### src/rtl/mem_access.sv
// Data-memory access stage: turns a load/store in the EX/MEM slot into one bus
// transaction, aligns store data/byte mask, extracts and extends load data.
// Ports: i_clk/i_rst_n; pipeline slot in (i_valid, i_mem_read/write, i_funct3,
//   i_alu_result, i_rs2_data); bus out (o_dmem_req/addr/wen/mask/wdata) and in
//   (i_dmem_ready/rvalid/rdata); o_stall to upstream; completion o_done,
//   o_load_data, o_mem_byte_offset, o_bus_err, o_misalign.
// Latency: accept cycle + REQ cycles until ready (+ WAIT until rvalid) + 1 DONE.
// Optional feature: define MEM_ACCESS_MISALIGN_TRAP_EN to complete misaligned
//   halfword/word accesses locally with o_misalign=1 instead of issuing them.
module mem_access #(
  parameter int unsigned TIMEOUT_CYCLES = 255
) (
  input  logic        i_clk,
  input  logic        i_rst_n,
  input  logic        i_valid,
  input  logic        i_mem_read,
  input  logic        i_mem_write,
  input  logic [2:0]  i_funct3,
  input  logic [31:0] i_alu_result,
  input  logic [31:0] i_rs2_data,
  output logic        o_dmem_req,
  output logic [31:0] o_dmem_addr,
  output logic        o_dmem_wen,
  output logic [3:0]  o_dmem_mask,
  output logic [31:0] o_dmem_wdata,
  input  logic        i_dmem_ready,
  input  logic        i_dmem_rvalid,
  input  logic [31:0] i_dmem_rdata,
  output logic        o_stall,
  output logic        o_done,
  output logic [31:0] o_load_data,
  output logic [1:0]  o_mem_byte_offset,
  output logic        o_bus_err,
  output logic        o_misalign
);

  typedef enum logic [1:0] {IDLE, REQ, WAIT, DONE} state_t;

  // Last counter value at which the access is still allowed to complete.
  localparam logic [7:0] TMO_LAST = 8'(TIMEOUT_CYCLES - 1);

  state_t      state, state_nxt;
  logic [31:0] addr_q, data_q, load_data_q;
  logic [2:0]  f3_q;
  logic        wr_q, bus_err_q;
  logic [7:0]  cnt_q;
  logic        start, trap, tmo;
  logic        fin_rd, fin_wr, fin_err;

  // funct3[1:0]: 00 byte, 01 halfword, 1x word (011/110/111 behave as LW).
  function automatic logic [3:0] lane_mask(input logic [1:0] sz, input logic [1:0] off);
    case (sz)
      2'b00:   lane_mask = 4'b0001 << off;
      2'b01:   lane_mask = 4'b0011 << {off[1], 1'b0};
      default: lane_mask = 4'b1111;
    endcase
  endfunction

  function automatic logic [31:0] store_data(input logic [1:0] sz, input logic [31:0] d);
    case (sz)
      2'b00:   store_data = {4{d[7:0]}};
      2'b01:   store_data = {2{d[15:0]}};
      default: store_data = d;
    endcase
  endfunction

  function automatic logic [31:0] load_extend(input logic [1:0] sz, input logic uns,
                                              input logic [1:0] off, input logic [31:0] r);
    logic [7:0]  b;
    logic [15:0] h;
    case (off)
      2'd0:    b = r[7:0];
      2'd1:    b = r[15:8];
      2'd2:    b = r[23:16];
      default: b = r[31:24];
    endcase
    h = off[1] ? r[31:16] : r[15:0];
    case (sz)
      2'b00:   load_extend = uns ? {24'd0, b} : {{24{b[7]}}, b};
      2'b01:   load_extend = uns ? {16'd0, h} : {{16{h[15]}}, h};
      default: load_extend = r;
    endcase
  endfunction

  // Reset gates the combinational stall so every output reads 0 while held.
  assign start = i_rst_n & i_valid & (i_mem_read | i_mem_write) & (state == IDLE);
  assign tmo   = (cnt_q == TMO_LAST);

`ifdef MEM_ACCESS_MISALIGN_TRAP_EN
  logic misalign_q;
  assign trap = start & (((i_funct3[1:0] == 2'b01) & i_alu_result[0]) |
                         (i_funct3[1] & (|i_alu_result[1:0])));

  always_ff @(posedge i_clk or negedge i_rst_n) begin
    if (!i_rst_n)                        misalign_q <= 1'b0;
    else if (trap)                       misalign_q <= 1'b1;
    else if (fin_rd | fin_wr | fin_err)  misalign_q <= 1'b0;
  end
  assign o_misalign = misalign_q;
`else
  assign trap       = 1'b0;
  assign o_misalign = 1'b0;
`endif

  always_comb begin
    state_nxt = state;
    fin_rd    = 1'b0;
    fin_wr    = 1'b0;
    fin_err   = 1'b0;
    case (state)
      IDLE: begin
        if (trap)       state_nxt = DONE;
        else if (start) state_nxt = REQ;
      end
      REQ: begin
        if (i_dmem_ready) begin
          if (wr_q) begin
            fin_wr    = 1'b1;
            state_nxt = DONE;
          end else if (i_dmem_rvalid) begin
            fin_rd    = 1'b1;
            state_nxt = DONE;
          end else begin
            state_nxt = WAIT;
          end
        end else if (tmo) begin
          fin_err   = 1'b1;
          state_nxt = DONE;
        end
      end
      WAIT: begin
        if (i_dmem_rvalid) begin
          fin_rd    = 1'b1;
          state_nxt = DONE;
        end else if (tmo) begin
          fin_err   = 1'b1;
          state_nxt = DONE;
        end
      end
      default: state_nxt = IDLE;
    endcase
  end

  always_ff @(posedge i_clk or negedge i_rst_n) begin
    if (!i_rst_n) begin
      state       <= IDLE;
      addr_q      <= '0;
      data_q      <= '0;
      f3_q        <= '0;
      wr_q        <= 1'b0;
      cnt_q       <= '0;
      load_data_q <= '0;
      bus_err_q   <= 1'b0;
    end else begin
      state <= state_nxt;
      if (start) begin
        addr_q <= i_alu_result;
        data_q <= i_rs2_data;
        f3_q   <= i_funct3;
        wr_q   <= i_mem_write;
        cnt_q  <= '0;
      end else if (state == REQ || state == WAIT) begin
        cnt_q <= cnt_q + 8'd1;
      end
      // Completion results persist until the next completion of any kind.
      if (fin_rd | fin_wr | fin_err | trap) begin
        load_data_q <= fin_rd ? load_extend(f3_q[1:0], f3_q[2], addr_q[1:0], i_dmem_rdata)
                              : 32'd0;
        bus_err_q   <= fin_err;
      end
    end
  end

  assign o_dmem_req        = (state == REQ);
  assign o_dmem_addr       = o_dmem_req ? {addr_q[31:2], 2'b00} : 32'd0;
  assign o_dmem_wen        = o_dmem_req & wr_q;
  assign o_dmem_mask       = o_dmem_req ? lane_mask(f3_q[1:0], addr_q[1:0]) : 4'd0;
  assign o_dmem_wdata      = o_dmem_wen ? store_data(f3_q[1:0], data_q) : 32'd0;
  assign o_stall           = start | (state == REQ) | (state == WAIT);
  assign o_done            = (state == DONE);
  assign o_load_data       = load_data_q;
  assign o_mem_byte_offset = addr_q[1:0];
  assign o_bus_err         = bus_err_q;

endmodule

### config.mk
export PLATFORM = ihp-sg13g2
export DESIGN_NAME = mem_access
export DESIGN_NICKNAME = d
export VERILOG_FILES = /design/src/rtl/mem_access.sv
export SDC_FILE = /design/constraint.sdc
export NUM_CORES = 1
export LEC_CHECK = 0
export BUFFER_PORTS_ARGS = -buffer_cell sg13g2_buf_2
export CORE_MARGIN = 25
export CORE_UTILIZATION = 45
export DETAILED_ROUTE_END_ITERATION = 16
export HOLD_SLACK_MARGIN = 0.03
export PLACE_DENSITY = 0.73
export SLEW_MARGIN = 10
export SYNTH_ARGS = -nofsm -noshare
export SYNTH_HDL_FRONTEND = slang
export SYNTH_SLANG_ARGS = --single-unit
### constraint.sdc
create_clock -name i_clk -period 1.45 [get_ports i_clk]
set_input_delay 0.29 -clock i_clk [delete_from_list [all_inputs] [get_ports i_clk]]
set_output_delay 0.29 -clock i_clk [all_outputs]
set_load 0.005 [all_outputs]
==> metrics.cfg, run 1 <==
[clocking]
cts_max_level=4
clock-sinks=111
clock_path_buffers=2
clk_pin_slew_ns=0.03
holdBufCountCts=0
clk_latency_ns=0.29
ctsRootBufferMaster=buf_8
cts_tree=built
numCtsBuffers=17

[power_and_ir_drop]
sw_frac_of_total_pct=26.6
p_switching_mw=3.66
p_total_mw=13.7
clkPwrFrac_pct=18.3
ir_worst_vdd_mv=24.2
p_comb_share_pct=33.0
power_density_nw_per_um2=1020
power_leakage_nw=640
intPower_mw=10.1
seqPwrFrac_pct=48.8

[synth]
synthMuxAreaShare_pct=13.6
avgSynthCellArea_um2=18.0
synth_comb_area_leader=simple AND/OR/NAND/NOR gates
yosys_warnings=1
synth-simple-area-share_pct=18.3
yosysUniqueCellTypes=30
yosys_most_used_dff=dfrbpq_1
synthXorXnorAreaFrac_pct=0.992
synth-seq-area-share_pct=53.1
synth_cells=569
synthTopCellsByCount=111 x dfrbpq_1, 90 x nand2_1, 77 x mux2_1
synth.cell_area_um2=10200
synth_top_area_share_pct=53.1
ys_ff_latch=111
synthTopCellsByArea=dfrbpq_1 53%, mux2_1 14%, nand2_1 6.4%
synth_top_area_cell=dfrbpq_1
synth.most_common_cell=dfrbpq_1
synth_compound_area_share_pct=9.19

[finish]
final_nets=946
drive_gt1_share_pct=34.9
nFillCells=1160
fin_cells=839
area_growth_pct=31.4
antenna_cells=0

[global_routing]
first_global_vias=5117
grt_max_degree=17
busiest_layer=Metal2
antenna_found_initial=0
use_metal4_pct=0.0554
grt_pass1_wl_um=39000
grt.total_usage_pct=8.70
grtUsagemetal3_pct=12.9
grt-ovfl-total=0
use_metal2_pct=23.0

[floorplanning]
coreArea_um2=22100
start_util_pct=46.3
rows=39
die_x_um=201
taps=0
io_pins=214
dieArea_um2=40400
die_y_um=201

[placement]
dp_hpwl_um=22400
portBuffers=210
place_congestion=0.569
numPlacedInstances=814

[routing]
dr.pass1.iters=4
drtIter0Drc=255
avgRoutedWirePerCell_um=32.3
drc=0
ant_nets=0
vias_per_cell=5.89
routed_wl_um=27100
vias=4940

[critical_path]
crit_fanout=6
worstSetupPathType=register to output pin
cp-end-kind=output pin
crit_path_start_kind=register
crit_arrival_ns=1.16
crit_required_ns=1.16

[min_path]
worstHoldPathType=primary input to register

[timing]
worstMarginPinSlew_ns=0.309
rsz0062_at_grt=yes
drv_fanout=1
fin_crit_ns=1.45
finalHoldViolCount=0
timing.fmax_ghz=0.692
relSlewSlack_pct=87.7
min_period_over_period_pct=99.7
setup_viol=0
skew_ns=0.00431
slew_viol_final=0

[status]
status=finished with violations
violations=max-fanout violations

[job]
max_cap_violations=0

cell usage in the layout (no fill, tap or decap), types with 16 or more instances in the layout:
master,netlist,routed
nand3_1,17,17
and2_1,51,51
nand2_1,90,90
buf_16,0,16
nor2_1,30,24
buf_2,18,226
buf_1,24,57
a21oi_1,36,22
dfrbpq_1,111,106
o21ai_1,31,31
mux2_1,77,77
cells by family after synthesis:
| logic type | after synthesis |
|---|---|
| AO/OA/AOI/OAI | 91 |
| XOR/XNOR | 7 |
| buffers and inverters | 55 |
| flip-flops | 111 |
| multiplexers | 77 |
| other | 1 |
| AND/OR/NAND/NOR | 227 |
area by class of cell:
type / instances / area (um2) / share of cell area (%)
Clock buffer: 17 / 749 / 5.57
Clock inverter: 1 / 5.44 / 0.0404
Inverter: 7 / 43.5 / 0.324
Multi-Input combinational cell: 402 / 4430 / 32.9
Sequential cell: 111 / 5450 / 40.5
Tie cell: 3 / 21.8 / 0.162
Timing Repair Buffer: 298 / 2760 / 20.5
layer usage:
layer | wire [um] | vias to the layer above
Metal1 | - | 2552
Metal2 | 15000 | 2293
Metal3 | 11300 | 95
Metal4 | 790 | 0
Metal5 | 0 | -
worst max-delay path, cell delays in order (launching register included):
cell and delay (ns):
dfrbpq_2 0.19, nand2b_1 0.11, inv_2 0.07, nand2_2 0.10, buf_8 0.11, buf_4 0.10
nor2_1 0.09, buf_2 0.11
flip-flops by register name (all words and copies together), names as in the netlist:
name / flops
state: 2
wr_q: 1
data_q: 32
o_load_data: 32
addr_q: 32
cnt_q: 8
f3_q: 3
o_bus_err: 1
through the flow:
step	TNS, ns	setup WS, ns	area (um2)	hold WS (ns)	utilization [%]
after floorplan	0	0.253	10300	0.270	-
after global placement	0	0.0737	12400	0.271	56.1
after detailed placement	0	0.0256	12400	0.277	56.1
after CTS	0	0.00433	13300	0.158	60.0
after global routing	-0.364	-0.0519	13500	0.158	60.8
final	0	0.00416	13500	0.179	60.8
path summary, 6_finish.rpt:
path,from,to,slack [ns],depth (start not counted)
max in group asynchronous,i_rst_n,o_load_data[14]$_DFFE_PN0P_,0.41,4
min in group asynchronous,i_rst_n,addr_q[3]$_DFFE_PN0P_,0.20,1
min reg2reg,o_load_data[2]$_DFFE_PN0P_,o_load_data[2]$_DFFE_PN0P_,0.28,2
max reg2reg,cnt_q[1]$_DFFE_PN0P_,o_load_data[31]$_DFFE_PN0P_,0.12,6
max,state[1]$_DFFE_PN0P_,o_dmem_wdata[22],0.004,7
min,i_funct3[1],f3_q[1]$_DFFE_PN0P_,0.18,3
power by group through the flow:
stage          Combinational, mW  Sequential [mW]  Clock (mW)
6_report                    4.53             6.70        2.51
5_1_grt                     4.97             6.82        2.65
4_1_cts                     4.40             6.70        2.54
3_5_place_dp                4.22             6.74           0
3_3_place_gp                4.10             6.68           0
2_1_floorplan               2.61             6.46           0
timing repair:
item                       CTS  global route
setup buffers                5             2
gates resized for setup     22            32
setup endpoints to repair   64            31
pin swaps                    1             2
cloned                       0             0
Note: power is estimated with default switching activity, not from simulation.
==> inputs of run 2 (changes only) <==
--- a/config.mk
+++ b/config.mk
@@ -5,12 +5,13 @@
 export SDC_FILE = /design/constraint.sdc
 export NUM_CORES = 1
 export LEC_CHECK = 0
+export ABC_AREA = 1
 export BUFFER_PORTS_ARGS = -buffer_cell sg13g2_buf_2
 export CORE_MARGIN = 25
 export CORE_UTILIZATION = 45
 export DETAILED_ROUTE_END_ITERATION = 16
 export HOLD_SLACK_MARGIN = 0.03
-export PLACE_DENSITY = 0.73
+export PLACE_DENSITY = 0.72
 export SLEW_MARGIN = 10
 export SYNTH_ARGS = -nofsm -noshare
 export SYNTH_HDL_FRONTEND = slang
==> metrics.cfg, run 2 <==
[synth]
synth_top_area_share_pct=51.1  ; -1.9 points
synth_compound_area_share_pct=6.43  ; -2.8 points
yosysUniqueCellTypes=27  ; -10%
ys_ff_latch=111  ; unchanged
yosys_warnings=1  ; unchanged
synthTopCellsByCount=140 x nand2_1, 111 x dfrbpq_1, 56 x mux2_1
synth-seq-area-share_pct=51.1  ; -1.9 points
synthMuxAreaShare_pct=9.56  ; -4.1 points
synthXorXnorAreaFrac_pct=0  ; -0.99 points
yosys_most_used_dff=dfrbpq_1
synth_top_area_cell=dfrbpq_1
synth.cell_area_um2=10600  ; +3.8%
synth-simple-area-share_pct=25.6  ; +7.3 points
synth_cells=648  ; +14%
avgSynthCellArea_um2=16.4  ; -8.9%
synthTopCellsByArea=dfrbpq_1 51%, nand2_1 9.6%, mux2_1 9.6%
synth.most_common_cell=nand2_1
synth_comb_area_leader=simple AND/OR/NAND/NOR gates

[finish]
fin_area_um2=13700  ; +1.8%
fin_util_pct=59.2  ; -1.6 points
area_growth_pct=28.8
drive_gt1_share_pct=37.4  ; +2.4 points
final_common_cell=buf_2
final_nets=1028  ; +8.7%
fin_cells=921  ; +9.8%
antenna_cells=0  ; unchanged
final_cell_mix=232 x buf_2, 135 x nand2_1, 107 x dfrbpq_1

[placement]
placed_area_um2=12700  ; +2.4%
dp_hpwl_um=21800  ; -3.0%
numPlacedInstances=899  ; +10%
place_congestion=0.583  ; +2.4%
portBuffers=210  ; unchanged

[timing]
drv_fanout=1  ; unchanged
rsz0062_at_grt=yes
min_period_over_period_pct=97.1  ; -2.6 points
skew_ns=0.0145  ; +0.0101 ns
slew_viol_final=0  ; unchanged
fin_crit_ns=1.41  ; -0.0375 ns
setup_viol=0  ; unchanged
relSlewSlack_pct=90.2  ; +2.5 points
worstMarginPinSlew_ns=0.245  ; -0.0639 ns
timing.fmax_ghz=0.710  ; +2.7%
finalHoldViolCount=0  ; unchanged

[job]
max_cap_violations=0  ; unchanged

[critical_path]
crit_path_start_kind=register
crit_arrival_ns=1.12  ; -0.04 ns
path_cells=inv_4 > nor2_2 > nand2_2 > buf_8 > buf_1 > nor2_1 > buf_2
cpPeakStageDelay_ns=0.20  ; about the same
crit_required_ns=1.16  ; about the same
crit_fanout=8  ; +2
cp-end-kind=output pin
reg2reg_depth=11  ; +5
worstSetupPathType=register to output pin
slowest_stage=dfrbpq_2

[clocking]
cts_tree=built
cts_max_level=4  ; unchanged
numCtsBuffers=17  ; unchanged
clock-sinks=111  ; unchanged
clock_path_buffers=2  ; unchanged
clk_pin_slew_ns=0.03  ; about the same
clk_latency_ns=0.31  ; +0.02 ns
ctsRootBufferMaster=buf_8
holdBufCountCts=0  ; unchanged

[floorplanning]
start_util_pct=45.9  ; -0.33 points
die_x_um=204  ; +1.4%
taps=0  ; unchanged
die_y_um=204  ; +1.4%
rows=40  ; +2.6%
dieArea_um2=41500  ; +2.8%
io_pins=214  ; unchanged
coreArea_um2=23200  ; +4.5%

[status]
status=finished with violations
violations=max-fanout violations

[power_and_ir_drop]
power_density_nw_per_um2=993  ; -2.8%
power_leakage_nw=697  ; +8.8%
ir_worst_vdd_mv=13.7  ; -43%

[min_path]
holdPathStages=3  ; unchanged
worstHoldPathType=primary input to register

[routing]
drtIter0Drc=208  ; -18%
vias=5007  ; +1.4%
drc=0  ; unchanged
vias_per_cell=5.44  ; -7.7%
routed_wl_um=25500  ; -5.9%
dr.pass1.iters=4  ; unchanged
ant_nets=0  ; unchanged
avgRoutedWirePerCell_um=27.7  ; -14%

[global_routing]
grt-ovfl-total=0  ; unchanged
first_global_vias=5330  ; +4.2%
grt_pass1_wl_um=37900  ; -2.9%
grt.total_usage_pct=8.13  ; -0.57 points
grt_max_degree=17  ; unchanged
antenna_found_initial=0  ; unchanged

==> run 2: worst paths after layout <==
path / startpoint / endpoint / slack [ns]
max: state[0]$_DFFE_PN0P_ / o_dmem_wdata[8] / 0.04
min reg2reg: o_bus_err$_DFFE_PN0P_ / o_bus_err$_DFFE_PN0P_ / 0.29
max reg2reg: f3_q[1]$_DFFE_PN0P_ / o_load_data[21]$_DFFE_PN0P_ / 0.25
max in group asynchronous: i_rst_n / data_q[19]$_DFFE_PN0P_ / 0.56
min: i_funct3[2] / f3_q[2]$_DFFE_PN0P_ / 0.16
min in group asynchronous: i_rst_n / o_load_data[31]$_DFFE_PN0P_ / 0.35
==> run 2: cell families (layout without fill, tap and decap cells) <==
family                 Yosys count  count (layout)
buffers and inverters           82             353
AOI/OAI and AO/OA               68              68
other                            1               3
and+or+nand+nor                330             330
DFF                            111             111
muxes                           56              56
==> run 2: cell type report <==
| cell class | instances | area, um2 |
|---|---|---|
| Tie cell | 3 | 21.8 |
| Clock inverter | 1 | 5.44 |
| Clock buffer | 17 | 749 |
| Inverter | 41 | 254 |
| Timing Repair Buffer | 294 | 2710 |
| Multi-Input combinational cell | 454 | 4510 |
| Sequential cell | 111 | 5450 |
| Fill cell | 1216 | 9450 |
==> run 2: power breakdown <==
group / internal [mW] / total [mW] / switching, mW
combinational: 2.23 / 4.49 / 2.27
clock: 1.65 / 2.48 / 0.828
sequential: 6.09 / 6.63 / 0.533
total: 9.97 / 13.6 / 3.63
==> run 2: what timing repair did <==
action	in CTS	in global routing
gates cloned	0	0
setup endpoints to repair	57	56
setup buffers	1	3
pin swaps	2	3
resized for setup	11	41
==> run 2: through the flow <==
stage / worst slack [ns] / total power, mW / hold WS [ns] / TNS [ns]
after CTS: 0.00162 / 13.5 / 0.149 / 0
after global placement: 0.201 / 10.9 / 0.282 / 0
after global routing: -0.0377 / 14.4 / 0.130 / -0.222
after detailed placement: 0.194 / 10.9 / 0.283 / 0
final: 0.0416 / 13.6 / 0.163 / 0
after floorplan: 0.367 / 9.28 / 0.273 / 0
==> run 2: metal layers <==
metal | track usage, % | wire length (um) | part of all wire (%)
Metal5 | 0 | 0 | 0
Metal4 | 0.0527 | 562 | 2.2
Metal3 | 13.7 | 11900 | 47
Metal2 | 19.3 | 13100 | 51
==> run 2: worst max-delay path: cells and delay by family, from the launching register on <==
kind                   cells  cell delay (ns)
buffers and inverters      4             0.35
flip-flops                 1             0.20
AND/OR/NAND/NOR            3             0.28
==> inputs of run 3 (changes only) <==
--- a/config.mk
+++ b/config.mk
@@ -9,9 +9,11 @@
 export BUFFER_PORTS_ARGS = -buffer_cell sg13g2_buf_2
 export CORE_MARGIN = 25
 export CORE_UTILIZATION = 45
+export CTS_CLUSTER_SIZE = 5
 export DETAILED_ROUTE_END_ITERATION = 16
 export HOLD_SLACK_MARGIN = 0.03
 export PLACE_DENSITY = 0.72
+export SETUP_SLACK_MARGIN = 0.2
 export SLEW_MARGIN = 10
 export SYNTH_ARGS = -nofsm -noshare
 export SYNTH_HDL_FRONTEND = slang
==> metrics.cfg, run 3 (same netlist as run 2, synthesis figures left out) <==
[status]
status=finished with violations
violations=max-fanout violations

[floorplanning]
io_pins=214  ; unchanged
taps=0  ; unchanged
rows=40  ; unchanged
start_util_pct=45.9  ; unchanged
dieArea_um2=41500  ; unchanged
coreArea_um2=23200  ; unchanged
die_x_um=204  ; unchanged
die_y_um=204  ; unchanged

[clocking]
clk_pin_slew_ns=0.03  ; about the same
clk_latency_ns=0.30  ; about the same
clock-sinks=111  ; unchanged
clock_path_buffers=2  ; unchanged
ctsRootBufferMaster=buf_8
cts_tree=built
numCtsBuffers=17  ; unchanged
cts_max_level=4  ; unchanged
holdBufCountCts=0  ; unchanged

[critical_path]
crit_required_ns=1.16  ; about the same
crit_fanout=6  ; -2
reg2reg_slack_ns=0.23  ; -0.02 ns
cp-end-kind=output pin
crit_path_start_kind=register
crit_arrival_ns=1.08  ; -0.04 ns
worstSetupPathType=register to output pin

[min_path]
worstHoldPathType=primary input to register

[global_routing]
grt-ovfl-total=0  ; unchanged
grt_pass1_wl_um=38600  ; +2.0%
antenna_found_initial=0  ; unchanged
first_global_vias=5445  ; +2.2%
grt_max_degree=17  ; unchanged
grt.total_usage_pct=8.27  ; +0.14 points

[timing]
worstMarginPinSlew_ns=0.232  ; -0.0128 ns
min_period_over_period_pct=94.7  ; -2.4 points
timing.fmax_ghz=0.728  ; +2.5%
drv_fanout=1  ; unchanged
slew_viol_final=0  ; unchanged
holdWs_ns=0.167  ; +0.00382 ns
relSlewSlack_pct=90.7  ; +0.51 points
skew_ns=0.0134  ; -0.00103 ns
setup_viol=0  ; unchanged
rsz0062_at_grt=yes
tns_ns=0  ; unchanged
finalHoldViolCount=0  ; unchanged
fin_crit_ns=1.37  ; -0.0347 ns

[placement]
portBuffers=210  ; unchanged
numPlacedInstances=899  ; unchanged
place_congestion=0.583  ; unchanged
dp_hpwl_um=21800  ; unchanged

[finish]
drive_gt1_share_pct=41.3  ; +3.9 points
nFillCells=1155  ; -5.0%
final_cell_mix=230 x buf_2, 131 x nand2_1, 107 x dfrbpq_1
final_nets=1061  ; +3.2%
multiInputGateArea_um2=4640  ; +2.9%
final_common_cell=buf_2
fin_cells=954  ; +3.6%
area_growth_pct=36.5
final-seq-area_um2=5450  ; unchanged
antenna_cells=0  ; unchanged

[job]
max_cap_violations=0  ; unchanged

[routing]
ant_nets=0  ; unchanged
avgRoutedWirePerCell_um=27.6  ; -0.32%
dr_wl_metal3_um=12200  ; +2.4%
routed_wl_um=26400  ; +3.3%
vias=5191  ; +3.7%
dr.pass1.iters=5  ; +1
route.metal4.wl_um=451  ; -20%
drt-metal2-wl_um=13700  ; +4.9%
vias_per_cell=5.44  ; about the same
drtIter0Drc=253  ; +22%
drc=0  ; unchanged

[power_and_ir_drop]
power_density_nw_per_um2=1000  ; +0.74%
power_leakage_nw=667  ; -4.3%
ir_worst_vdd_mv=14.4  ; +5.1%

[run 3: changes by cell type in the layout (fill, tap and decap cells not counted), moves of 8 or more]
cell	previous run	this run
buf_8	6	14
a21oi_2	5	15
a21oi_1	32	22
buf_1	47	62
nor2_1	43	30
nor2_2	16	29
[run 3: where the power goes]
group | switching [mW] | total (mW) | internal (mW)
Sequential | 0.545 | 6.64 | 6.09
Combinational | 2.53 | 5.39 | 2.86
Clock | 0.828 | 2.48 | 1.65
[run 3: repair_timing]
action	in CTS	in global routing
resized for setup	84	43
endpoints found under the setup margin	75	167
setup buffers	22	15
cloned	0	0
pin swaps	13	12
[run 3: area by class of cell]
class / instances / area share, %
clock inverters: 1 / 0.0375
repair buffers: 327 / 23.3
inverters: 41 / 1.83
clock buffers: 17 / 5.16
multi-input cells: 454 / 32.0
tie cells: 3 / 0.150
flip-flops and latches: 111 / 37.5
[run 3: path summary, 6_finish.rpt]
| check | start | endpoint | cells after the start |
|---|---|---|---|
| max in group asynchronous | i_rst_n | data_q[19]$_DFFE_PN0P_ | 4 |
| max | f3_q[1]$_DFFE_PN0P_ | o_dmem_wdata[29] | 6 |
| min reg2reg | o_bus_err$_DFFE_PN0P_ | o_bus_err$_DFFE_PN0P_ | 2 |
| max reg2reg | state[1]$_DFFE_PN0P_ | o_load_data[20]$_DFFE_PN0P_ | 11 |
| min in group asynchronous | i_rst_n | o_load_data[31]$_DFFE_PN0P_ | 2 |
| min | i_funct3[2] | f3_q[2]$_DFFE_PN0P_ | 3 |
[run 3: critical path, stage by stage, from the launching register on]
cell and delay [ns]:
dfrbpq_2 0.22, nor2_2 0.07, buf_8 0.09, buf_16 0.07, a221oi_1 0.19, nor2_2 0.06, buf_2 0.08
[run 3: per-layer routing]
metal / part of all wire (%) / vias to the layer above / GRT usage, %
Metal2: 52 / 2303 / 19.8
Metal1: - / 2803 / -
Metal4: 1.7 / 2 / 0.0527
Metal5: 0.042 / - / 0
Metal3: 46 / 83 / 13.9
[run 3: stage by stage]
step | util (%) | worst slack, ns | instance area (um2) | power (mW)
finish | 62.7 | 0.0763 | 14500 | 14.5
global placement | 55.0 | 0.201 | 12700 | 10.9
CTS | 61.0 | 0.0505 | 14100 | 14.2
detailed placement | 55.0 | 0.194 | 12700 | 10.9
floorplan | - | 0.367 | 10600 | 9.28
global route | 62.7 | 0.0202 | 14500 | 15.3
